==> src/rtl/config_bus_arbiter.sv <==
// -----------------------------------------------------------------------------
// config_bus_arbiter
//   Shares one Config-style read/write bus (r_en / w_en / write_data /
//   read_data) between NUM_REQ requesters. One transaction is in flight at a
//   time. The bus side issues a single-cycle strobe, waits RD_LATENCY cycles
//   for read data, and the owner then receives a single-cycle response pulse.
//
//   Arbitration is round-robin by default: the most recently granted requester
//   has the lowest priority. Define CFG_ARB_FIXED_PRIO_EN to use fixed priority
//   instead (lowest index wins, no round-robin pointer). Timing is the same in
//   both modes.
//
// Parameters
//   NUM_REQ     number of requesters (2..8)
//   DATA_WIDTH  bus data width
//   RD_LATENCY  cycles from the bus_r_en strobe until bus_read_data is valid (1..4)
//
// Ports
//   clk            clock, rising edge
//   rst            synchronous reset, active high
//   req_valid      per-requester request, held until its req_ready
//   req_write      per-requester 1=write / 0=read, sampled at handshake
//   req_wdata      per-requester write data, requester i at [i*DATA_WIDTH +: DATA_WIDTH]
//   req_ready      one-hot grant (combinational, only in IDLE)
//   rsp_valid      one-cycle completion pulse to the owner
//   rsp_rdata      read data (0 after a write), valid with rsp_valid, held otherwise
//   bus_r_en       read strobe to slave
//   bus_w_en       write strobe to slave
//   bus_write_data write data to slave, held until the next grant
//   bus_read_data  read data from slave
//   busy           high whenever a transaction is in progress
// -----------------------------------------------------------------------------
module config_bus_arbiter #(
    parameter int NUM_REQ    = 4,
    parameter int DATA_WIDTH = 8,
    parameter int RD_LATENCY = 1
) (
    input  logic                          clk,
    input  logic                          rst,
    input  logic [NUM_REQ-1:0]            req_valid,
    input  logic [NUM_REQ-1:0]            req_write,
    input  logic [NUM_REQ*DATA_WIDTH-1:0] req_wdata,
    output logic [NUM_REQ-1:0]            req_ready,
    output logic [NUM_REQ-1:0]            rsp_valid,
    output logic [DATA_WIDTH-1:0]         rsp_rdata,
    output logic                          bus_r_en,
    output logic                          bus_w_en,
    output logic [DATA_WIDTH-1:0]         bus_write_data,
    input  logic [DATA_WIDTH-1:0]         bus_read_data,
    output logic                          busy
);

    localparam int IW = (NUM_REQ > 1) ? $clog2(NUM_REQ) : 1;
    localparam int CW = (RD_LATENCY > 1) ? $clog2(RD_LATENCY) : 1;

    typedef enum logic [1:0] {IDLE, ISSUE, WAIT, RESP} state_e;

    state_e                state_q;
    logic [IW-1:0]         owner_q;
    logic                  write_q;
    logic [DATA_WIDTH-1:0] wdata_q;
    logic [DATA_WIDTH-1:0] rdata_q;
    logic [CW-1:0]         cnt_q;
    logic                  rd_q;
    logic                  wr_q;
    logic [NUM_REQ-1:0]    rsp_q;
`ifndef CFG_ARB_FIXED_PRIO_EN
    logic [IW-1:0]         last_q;
`endif

    // Per-requester view of the flat write-data bus.
    logic [DATA_WIDTH-1:0] wd [NUM_REQ];
    for (genvar g = 0; g < NUM_REQ; g++) begin : g_slice
        assign wd[g] = req_wdata[g*DATA_WIDTH +: DATA_WIDTH];
    end

    // Grant selection. In round-robin mode the search starts just after the
    // last winner and wraps, so the last winner is examined last.
    logic                  hs_d;
    logic [IW-1:0]         sel_d;
    logic                  sel_write_d;
    logic [DATA_WIDTH-1:0] sel_wdata_d;

    always_comb begin
        int idx;
        idx         = 0;
        hs_d        = 1'b0;
        sel_d       = '0;
        sel_write_d = 1'b0;
        sel_wdata_d = '0;
        req_ready   = '0;
        if (state_q == IDLE) begin
            for (int k = 0; k < NUM_REQ; k++) begin
`ifdef CFG_ARB_FIXED_PRIO_EN
                idx = k;
`else
                idx = int'(last_q) + 1 + k;
                if (idx >= NUM_REQ) idx = idx - NUM_REQ;
`endif
                if (!hs_d && req_valid[IW'(idx)]) begin
                    hs_d        = 1'b1;
                    sel_d       = IW'(idx);
                    sel_write_d = req_write[IW'(idx)];
                    sel_wdata_d = wd[IW'(idx)];
                end
            end
            if (hs_d) req_ready[sel_d] = 1'b1;
        end
    end

    always_ff @(posedge clk) begin
        if (rst) begin
            state_q <= IDLE;
            owner_q <= '0;
            write_q <= 1'b0;
            wdata_q <= '0;
            rdata_q <= '0;
            cnt_q   <= '0;
            rd_q    <= 1'b0;
            wr_q    <= 1'b0;
            rsp_q   <= '0;
`ifndef CFG_ARB_FIXED_PRIO_EN
            last_q  <= IW'(NUM_REQ - 1);
`endif
        end else begin
            // Strobes and response are single-cycle pulses by default.
            rd_q  <= 1'b0;
            wr_q  <= 1'b0;
            rsp_q <= '0;
            unique case (state_q)
                IDLE: begin
                    if (hs_d) begin
                        owner_q <= sel_d;
                        write_q <= sel_write_d;
                        wdata_q <= sel_wdata_d;
                        wr_q    <= sel_write_d;
                        rd_q    <= !sel_write_d;
`ifndef CFG_ARB_FIXED_PRIO_EN
                        last_q  <= sel_d;
`endif
                        state_q <= ISSUE;
                    end
                end
                ISSUE: begin
                    if (write_q) begin
                        rsp_q[owner_q] <= 1'b1;
                        rdata_q        <= '0;
                        state_q        <= RESP;
                    end else begin
                        cnt_q   <= CW'(RD_LATENCY - 1);
                        state_q <= WAIT;
                    end
                end
                WAIT: begin
                    // Count 0 is the cycle in which the slave data is valid.
                    if (cnt_q == '0) begin
                        rdata_q        <= bus_read_data;
                        rsp_q[owner_q] <= 1'b1;
                        state_q        <= RESP;
                    end else begin
                        cnt_q <= cnt_q - 1'b1;
                    end
                end
                RESP: state_q <= IDLE;
                default: state_q <= IDLE;
            endcase
        end
    end

    assign rsp_valid      = rsp_q;
    assign rsp_rdata      = rdata_q;
    assign bus_r_en       = rd_q;
    assign bus_w_en       = wr_q;
    assign bus_write_data = wdata_q;
    assign busy           = (state_q != IDLE);

endmodule

==> config.mk <==
export PLATFORM = ihp-sg13g2
export DESIGN_NAME = config_bus_arbiter
export DESIGN_NICKNAME = d
export VERILOG_FILES = /design/src/rtl/config_bus_arbiter.sv
export SDC_FILE = /design/constraint.sdc
export NUM_CORES = 1
export LEC_CHECK = 0
export BUFFER_PORTS_ARGS = -buffer_cell sg13g2_buf_2
export CAP_MARGIN = 30
export CORE_ASPECT_RATIO = 1.2
export CORE_MARGIN = 25
export CORE_UTILIZATION = 35
export CTS_CLUSTER_DIAMETER = 100
export DETAILED_ROUTE_END_ITERATION = 7
export MAX_ROUTING_LAYER = Metal4
export PLACE_DENSITY_LB_ADDON = 0.1
export SLEW_MARGIN = 5
export SYNTH_ARGS = -nofsm -noshare
export SYNTH_HDL_FRONTEND = slang
export SYNTH_SLANG_ARGS = --single-unit
==> constraint.sdc <==
create_clock -name clk -period 1.35 [get_ports clk]
set_clock_uncertainty 0.2 [all_clocks]
set_input_delay 0.2025 -clock clk [delete_from_list [all_inputs] [get_ports clk]]
set_output_delay 0.2025 -clock clk [all_outputs]
set_load 0.1 [all_outputs]
==> impl_metrics.csv, run 1 <==
group,metric,value,unit
grt,grt_pass1_vias,2523,
grt,grt_pass1_wl,16120,um
die,rows,29,
power,power,2.914,mW
power,cellInternalPower,1.983,mW
outcome,violations,"setup timing",
power,power_switching_share,31.96,%
cts,clkTransAtPathRegs,0.04,ns
cts,cts_htree_levels,3,
power,p_switching,0.9314,mW
sta,max_slew_margin,91.08,%
cts,insertion_delay,0.22,ns
die,die_h,162.9,um
sta,worstMarginPinSlew,0.2236,ns
die,num_io_pins,77,
detailed_routing,wirelength,10120,um
critical_path,slowest_stage,"dfrbpq_2",
critical_path,ff2ff_path_depth,10,
critical_path,max_stage_delay,0.20,ns
hold_path,hold_path_depth,4,
power,ir_drop,4.664,mV
critical_path,cp-end-kind,"output pin",
sta,rsz0062_at_grt,"true",
critical_path,critPathTopFamily,"simple AND/OR/NAND/NOR gates",
sta,finalHoldViolCount,0,
final_layout,layout_commonest_cell,"buf_2",
critical_path,regToRegStartpoint,"last_q[0]",
detailed_routing,drc,0,
critical_path,r2r_setup_slack,-0.14,ns
critical_path,required,0.95,ns
die,initial_core_util,36.22,%
synthesis,ys_seq_area_share,38.23,%
grt,grt_max_degree,9,
detailed_routing,wl_per_cell,22.05,um
sta,finalSetupViolCount,15,
sta,fanout_violations,0,
die,nWellTaps,0,
power,p_per_area,512.7,nW/um^2
final_layout,area_growth,52.98,%
power,p_leak,322.9,nW
critical_path,path_cells,"nand2b_2, and3_1, o21ai_1, buf_1, and3_2, buf_16",
detailed_routing,viasPerCell,5.081,
synthesis,avgSynthCellArea,13.13,um^2
cts,cts_tree,"done",
detailed_routing,vias,2332,
hold_path,hp-class,"in -> reg",
placement,io_buffers,76,
sta,slew_viol_final,0,
hold_path,hold_path_startpoint,"rst",
power,combPwrFrac,38.9,%
run,maxCapViolations,0,
synthesis,synth.distinct_cells,28,
outcome,status,"finished with violations",
critical_path,crit_type,"reg -> out",
sta,post-route-period-util,116.9,%
cts,numCtsBuffers,9,
final_layout,utilization,55.40,%
final_layout,fillers,594,
die,die_w,144.1,um
detailed_routing,drtIter0Drc,140,
power,pwr-share-seq,45.4,%
final_layout,diodes,0,
placement,dp_hpwl,8042,um
power,clkPwrFrac,15.7,%
final_layout,nets,508,
sta,fin_crit,1.578,ns
placement,gp_congestion,0.6408,
synthesis,yosys_register_bits,29,
critical_path,cp.depth,6,
cts,clk_path_buf_depth,2,
cts,root_buffer,"buf_4",
detailed_routing,antenna_left,0,
critical_path,crit_start,"last_q[0]",
synthesis,synth_warnings,1,
grt,grt_overflow_total,0,
critical_path,cp.arrival,1.18,ns
final_layout,drive_gt1_share,30.72,%
grt,grt_use_total,8.525,%
grt,antenna_found_initial,0,
final_layout,most-common-layout-cells,"buf_2 (85), a21oi_1 (58), buf_1 (46)",
die,dieArea,23460,um^2
synthesis,syn_inst,283,
sta,finalWorstSetupSlack,-0.2283,ns
critical_path,cp-start-kind,"register",
cts,clock-sinks,29,
detailed_routing,firstDrtPassIters,4,
sta,hold-worst-slack,0.007731,ns
synthesis,syn_area,3716,um^2
critical_path,cp_max_fo,4,
die,coreArea,10260,um^2
critical_path,cp_num_buf_inv,2,
sta,fmaxAchievable,633.6,MHz
-- power by group through the flow --
stage	sequential [mW]	clock (mW)	combinational [mW]
floorplan	1.54	0	0.457
CTS	1.32	0.472	1.13
global placement	1.34	0	1.01
finish	1.32	0.458	1.13
global route	1.33	0.515	1.23
detailed placement	1.34	0	1.02
-- metal layers --
| layer | up-vias | track usage (%) | routed length (um) |
|---|---|---|---|
| Metal2 | 988 | 16.47 | 5661 |
| Metal1 | 1318 | - | - |
| Metal3 | 26 | 8.956 | 4309 |
| Metal4 | 0 | 0 | 150 |
| Metal5 | - | - | 0 |
-- repair_timing --
item / CTS / global route
setup buffers: 15 / 6
hold buffers: 7 / 0
endpoints found under the setup margin: 15 / 18
cloned: 0 / 0
endpoints found under the hold margin: 7 / 0
resized for setup: 33 / 6
pin swaps: 26 / 13
-- state kept, by name, summed over array words and instances, names as in the netlist --
register	count
owner_q	2
rsp_valid	4
state_q	2
last_q	2
rsp_rdata	8
write_q	1
bus_write_data	8
bus_r_en	1
bus_w_en	1
-- metrics by stage --
stage                     setup TNS [ns]  setup slack [ns]  area, um^2  std cells
after floorplan                  -0.5872           -0.1990        3957        311
after global placement            -1.156           -0.1104        5104        428
after detailed placement          -1.170           -0.1467        5104        428
after CTS                         -2.269           -0.2423        5668        460
after global routing              -3.405           -0.3055        5685        459
final                             -1.793           -0.2283        5685        459
-- tightest hold or removal path, cell delays in order --
cell and delay [ns]:
buf_2 0.07, a21oi_1 0.05, nand2_1 0.04, nor2_1 0.03
-- worst paths after layout --
| path | to |
|---|---|
| hold / removal | rsp_valid[2] |
| setup reg to reg | bus_r_en |
| setup / recovery | req_ready[3] |
| hold reg to reg | rsp_valid[2] |
-- cell families after synthesis --
kind of cell           share of synthesized area (%)
AOI/OAI and AO/OA                              22.41
buffers and inverters                          5.518
DFF                                            38.23
muxes                                         0.4883
other                                         0.1953
and+or+nand+nor                                33.16
-- cell type report --
| type | count | area, um^2 | area share, % |
|---|---|---|---|
| Clock buffer | 9 | 130.6 | 2.298 |
| Clock inverter | 3 | 16.33 | 0.2873 |
| Timing Repair Buffer | 153 | 1651 | 29.05 |
| Multi-Input combinational cell | 232 | 2223 | 39.10 |
| Sequential cell | 29 | 1424 | 25.06 |
| Tie cell | 29 | 210.5 | 3.703 |
| Inverter | 4 | 29.03 | 0.5107 |
-- synth_stat cells --
| master | instances | area [um^2] |
|---|---|---|
| a21oi_1 | 60 | 544.3 |
| a21oi_2 | 1 | 14.52 |
| a221oi_1 | 1 | 14.52 |
| a22oi_1 | 3 | 32.55 |
| and2_1 | 3 | 27.22 |
| and3_1 | 4 | 50.80 |
| buf_1 | 6 | 43.55 |
| buf_2 | 7 | 63.50 |
| buf_4 | 2 | 29.03 |
| buf_8 | 2 | 47.17 |
| dfrbpq_1 | 29 | 1421 |
| inv_1 | 4 | 21.77 |
| mux2_1 | 1 | 18.14 |
| nand2_1 | 10 | 72.58 |
| nand2_2 | 1 | 10.89 |
| nand2b_1 | 5 | 45.36 |
| nand3_1 | 1 | 9.072 |
| nand3b_1 | 2 | 25.40 |
| nor2_1 | 49 | 355.6 |
| nor2_2 | 3 | 32.66 |
| nor2b_1 | 41 | 372.0 |
| nor2b_2 | 1 | 12.70 |
| nor3_1 | 9 | 81.65 |
| nor4_1 | 8 | 87.09 |
| nor4_2 | 1 | 21.77 |
| o21ai_1 | 25 | 226.8 |
| or2_1 | 3 | 27.22 |
| tiehi | 1 | 7.258 |
No activity file was read; power rests on OpenSTA's default activity.
==> run 2: changes to the inputs <==
- PLACE_DENSITY: not set -> 0.54
- PLACE_DENSITY_LB_ADDON: 0.1 -> not set
==> run 2 against run 1 <==
  * First-iteration DRC count grew 19%
  * Sequential share of layout area shrank 0.54 points
  * Hold slack gained 0.062 ns
  * Global-route usage is essentially flat
  * The run still ends with setup timing unresolved
  * Via count grew 2.5%
  * Register-to-register slack gained 0.05 ns
  * Critical endpoint is now req_ready[1]
  * Die area is the same
==> impl_metrics.csv, run 2 (synthesized netlist as in run 1, its figures left out) <==
group,metric,value,unit
placement,dp_hpwl,8207,um
detailed_routing,wl_per_cell,22.12,um
run,maxCapViolations,0,
grt,grt_max_degree,9,
critical_path,crit_type,"reg -> out",
final_layout,most-common-layout-cells,"buf_2 (82), a21oi_1 (56), buf_1 (53)",
final_layout,diodes,0,
cts,clock-sinks,29,
cts,cts_tree,"done",
final_layout,nets,517,
sta,worstMarginPinSlew,0.2236,ns
sta,finalSetupViolCount,15,
placement,pre_cts_ws,-0.2386,ns
sta,finalWorstSetupSlack,-0.1857,ns
grt,antenna_found_initial,0,
grt,grt_use_total,8.537,%
detailed_routing,firstDrtPassIters,4,
grt,grt_pass1_wl,16130,um
power,ir_drop,6.137,mV
grt,grt_pass1_vias,2555,
cts,clk_path_buf_depth,2,
die,die_w,144.1,um
die,nWellTaps,0,
final_layout,fillers,592,
cts,numCtsBuffers,9,
sta,max_slew_margin,91.08,%
critical_path,cp-start-kind,"register",
power,p_leak,317.6,nW
sta,fin_setup_tns,-1.492,ns
die,dieArea,23460,um^2
die,num_io_pins,77,
detailed_routing,wirelength,10350,um
cts,clkTransAtPathRegs,0.04,ns
critical_path,required,0.95,ns
critical_path,max_stage_delay,0.20,ns
sta,post-route-period-util,113.8,%
sta,finalHoldViolCount,0,
outcome,violations,"setup timing",
final_layout,layout_commonest_cell,"buf_2",
cts,cts_htree_levels,3,
critical_path,slowest_stage,"dfrbpq_2",
placement,io_buffers,76,
power,p_per_area,509.8,nW/um^2
critical_path,cp-end-kind,"output pin",
sta,fmaxAchievable,651.1,MHz
power,power,2.962,mW
cts,insertion_delay,0.22,ns
detailed_routing,viasPerCell,5.109,
die,die_h,162.9,um
critical_path,path_cells,"nand2b_1, and3_1, o21ai_1, nand2_1, nor2_2, buf_16",
grt,grt_overflow_total,0,
detailed_routing,antenna_left,0,
detailed_routing,drtIter0Drc,167,
critical_path,cp.arrival,1.13,ns
final_layout,drive_gt1_share,30.98,%
die,initial_core_util,36.22,%
die,rows,29,
outcome,status,"finished with violations",
critical_path,cp_max_fo,4,
die,coreArea,10260,um^2
final_layout,area_growth,56.35,%
cts,root_buffer,"buf_4",
sta,fanout_violations,0,
detailed_routing,drc,0,
critical_path,cp_num_buf_inv,1,
sta,hold-worst-slack,0.06931,ns
sta,slew_viol_final,0,
detailed_routing,vias,2391,
sta,fin_crit,1.536,ns
sta,rsz0062_at_grt,"true",
critical_path,critPathTopFamily,"simple AND/OR/NAND/NOR gates",
hold_path,hp-class,"in -> reg",
placement,gp_congestion,0.6403,
==> run 2: worst paths after layout <==
check,start,endpoint,slack (ns),cells after the start
worst max-delay path,last_q[0],req_ready[1],-0.19,6
worst min-delay path,bus_read_data[7],rsp_rdata[7],0.07,3
worst max register to register,last_q[0],bus_write_data[4],-0.09,11
worst min register to register,owner_q[1],rsp_valid[2],0.10,2
==> run 2: worst min-delay path, stage by stage <==
cell    delay, ns
buf_2        0.06
mux2_1       0.11
and3_1       0.08
==> run 2: what timing repair did <==
| action | 4_1_cts | 5_1_grt |
|---|---|---|
| pin swaps | 25 | 13 |
| endpoints found under the hold margin | 9 | 0 |
| hold buffers | 8 | 0 |
| gates resized for setup | 27 | 19 |
| setup buffers | 25 | 7 |
| endpoints found under the setup margin | 14 | 19 |
==> run 2: final cells by class <==
class | count | area (um^2) | area share [%]
Clock buffer | 9 | 130.6 | 2.249
Clock inverter | 3 | 16.33 | 0.2811
Inverter | 4 | 25.40 | 0.4372
Multi-Input combinational cell | 232 | 2235 | 38.48
Sequential cell | 29 | 1424 | 24.52
Tie cell | 29 | 210.5 | 3.623
Timing Repair Buffer | 162 | 1767 | 30.42
==> run 2: per-layer routing <==
layer	GRT usage [%]	vias to the layer above	routed length (um)
Metal4	0	0	155
Metal5	-	-	0
Metal3	8.795	35	4302
Metal1	-	1331	-
Metal2	16.73	1025	5892
==> run 2: metrics by stage <==
step | util, % | cells | cell area [um^2]
detailed placement | 50.22 | 435 | 5153
finish | 56.62 | 468 | 5810
CTS | 56.11 | 477 | 5757
global placement | 50.08 | 433 | 5138
global route | 56.62 | 468 | 5810
floorplan | - | 311 | 3957
==> run 2: power breakdown <==
group          internal (mW)  switching [mW]  total, mW
logic                  0.487           0.701       1.19
registers               1.28          0.0402       1.32
clock network          0.250           0.205      0.455
==> run 3: changes to the inputs <==
- ABC_AREA: not set -> 1
==> run 3 against run 2 <==
  * The run still ends with setup timing unresolved
  * Utilization down 2.6 points
  * Critical path depth rose by 6
  * Hold slack gained 0.026 ns
  * Area after synthesis up 4.8%
  * Clock-buffer cell count is 4 higher
  * Wire length increased by 0.17%
  * Final area up 0.66%
  * Non-clock buffer count fell by 1
  * Sequential power rose by 20%
  * Global-route usage decreased by 0.29 points
  * Largest power group is now combinational cells
  * Highest routed layer unchanged
==> impl_metrics.csv, run 3 <==
group,metric,value,unit
synthesis,avgSynthCellArea,12.25,um^2
cts,cts_tree,"done",
detailed_routing,viasPerCell,4.953,
critical_path,cp-end-kind,"output pin",
critical_path,cp-start-kind,"register",
sta,worstMarginPinSlew,0.2379,ns
synthesis,ys.flop_type,"dfrbpq_1",
cts,numCtsBuffers,9,
synthesis,synth.most_common_cell,"nand2_1",
cts,cts_htree_levels,3,
synthesis,synthTopCellsByArea,"dfrbpq_1 (36%), nand2_1 (14%), o21ai_1 (7.7%)",
grt,grt_use_total,8.244,%
die,nWellTaps,0,
synthesis,synth_top_area_share,36.47,%
cts,clkTransAtPathRegs,0.04,ns
cts,root_buffer,"buf_4",
grt,antenna_found_initial,0,
detailed_routing,wl_per_cell,20.33,um
sta,fin_crit,1.864,ns
die,rows,30,
grt,grt_pass1_vias,2565,
synthesis,synth.cells.most_frequent,"nand2_1 (75), inv_1 (34), o21ai_1 (33), nor2_1 (31), dfrbpq_1 (29)",
final_layout,nets,555,
power,ir_drop,17.79,mV
sta,max_slew_margin,90.51,%
final_layout,drive_gt1_share,31.76,%
detailed_routing,drtIter0Drc,108,
sta,rsz0062_at_grt,"true",
sta,slew_viol_final,0,
placement,io_buffers,76,
critical_path,cp_max_fo,8,
final_layout,diodes,0,
critical_path,cp.arrival,1.46,ns
power,power,6.308,mW
detailed_routing,wirelength,10370,um
detailed_routing,firstDrtPassIters,4,
final_layout,area_growth,50.12,%
synthesis,syn_inst,318,
detailed_routing,drc,0,
synthesis,post-synth-top-area-cell,"dfrbpq_1",
sta,fanout_violations,0,
run,maxCapViolations,0,
die,die_h,165.6,um
die,coreArea,10830,um^2
sta,post-route-period-util,138.0,%
placement,pre_cts_ws,-0.2395,ns
placement,dpl.cell_count,464,
sta,finalHoldViolCount,0,
cts,clock-sinks,29,
critical_path,crit_type,"reg -> out",
die,num_io_pins,77,
outcome,violations,"setup timing",
sta,finalSetupViolCount,19,
grt,grt_max_degree,9,
detailed_routing,antenna_left,0,
die,initial_core_util,35.96,%
outcome,status,"finished with violations",
grt,grt_overflow_total,0,
final_layout,post-route-cell-area,5848,um^2
placement,dp_hpwl,8134,um
synthesis,ys_seq_area_share,36.47,%
sta,finalWorstSetupSlack,-0.5135,ns
synthesis,syn_area,3896,um^2
sta,fmaxAchievable,536.6,MHz
power,p_per_area,1079,nW/um^2
final_layout,most-common-layout-cells,"buf_2 (88), nand2_1 (68), buf_1 (59)",
power,p_leak,338.3,nW
critical_path,required,0.95,ns
final_layout,layout_commonest_cell,"buf_2",
die,dieArea,24220,um^2
die,die_w,146.3,um
grt,grt_pass1_wl,15680,um
placement,postPlaceCellArea,5225,um^2
detailed_routing,vias,2526,
placement,gp_congestion,0.6610,
hold_path,hp-class,"reg -> reg",
synthesis,yosys_register_bits,29,
final_layout,finalNonFillerCells,510,
sta,hold-worst-slack,0.09484,ns
cts,clk_path_buf_depth,2,
cts,insertion_delay,0.22,ns
synthesis,synth.distinct_cells,26,
synthesis,synth_warnings,1,
==> run 3: cell count changes in the layout (fill, tap and decap cells not counted), moves of 12 or more <==
| cell | delta |
|---|---|
| nor2_1 | -12 |
| nand2_2 | +22 |
| nor2b_1 | -37 |
| nand3_1 | +12 |
| inv_1 | +31 |
| a21oi_1 | -40 |
| nand2_1 | +58 |
==> run 3: per-stage QoR <==
stage	utilization [%]	setup TNS [ns]
2_1_floorplan	-	-1.389
3_3_place_gp	48.24	-2.641
3_5_place_dp	48.24	-2.951
4_1_cts	52.95	-6.756
5_1_grt	53.99	-7.904
6_report	53.99	-5.474
==> run 3: final timing paths <==
check                                 from           endpoint  slack (ns)  cells after the start
worst min register to register  owner_q[0]       rsp_valid[2]        0.09                      1
worst min-delay path            owner_q[0]       rsp_valid[2]        0.09                      1
worst max register to register   last_q[0]  bus_write_data[4]       -0.28                     11
worst max-delay path             last_q[0]       req_ready[1]       -0.51                     12
==> run 3: kinds of logic (layout without fill, tap and decap cells) <==
kind of cell           after synthesis  count (layout)  share of synthesized area (%)
AND/OR/NAND/NOR                    168             168                          35.92
AO/OA/AOI/OAI                       65              65                          15.78
multiplexers                         1               1                         0.4658
XOR/XNOR                             2               2                         0.7453
buffers and inverters               52             216                          10.43
other                                1              29                         0.1863
flip-flops                          29              29                          36.47
==> run 3: routing by layer <==
layer	track usage, %	routed length [um]
Metal3	8.857	4418
Metal4	0.1174	296
Metal2	15.54	5654
Metal5	-	0
==> run 3: cell type report <==
class,instances,area [um^2]
multi-input combinational,236,2170
timing repair buffer,161,1635
tie,29,210.5
inverter,39,234.1
fill,692,4984
clock inverter,3,16.33
clock buffer,13,159.7
sequential,29,1422
==> run 3: what timing repair did <==
| item | CTS | global route |
|---|---|---|
| setup endpoints to repair | 19 | 20 |
| hold buffers | 9 | 0 |
| setup buffers | 25 | 17 |
| gates cloned | 0 | 0 |
| pin swaps | 13 | 20 |
| hold endpoints to repair | 10 | 0 |
| resized for setup | 10 | 23 |
==> run 3: report_power, final <==
group,switching (mW),internal [mW]
Combinational,2.51,1.70
Clock,0.229,0.283
Sequential,0.0932,1.49
Total,2.83,3.48
==> run 3: worst max-delay path: stages, from the launching register on <==
cell	delay, ns
dfrbpq_2	0.22
buf_8	0.09
xor2_1	0.14
nor2_2	0.07
nor2_2	0.09
buf_2	0.12
nand2_2	0.05
o21ai_1	0.04
nand2_1	0.07
nand2_2	0.06
nand2_2	0.07
nor2_2	0.10
buf_16	0.11
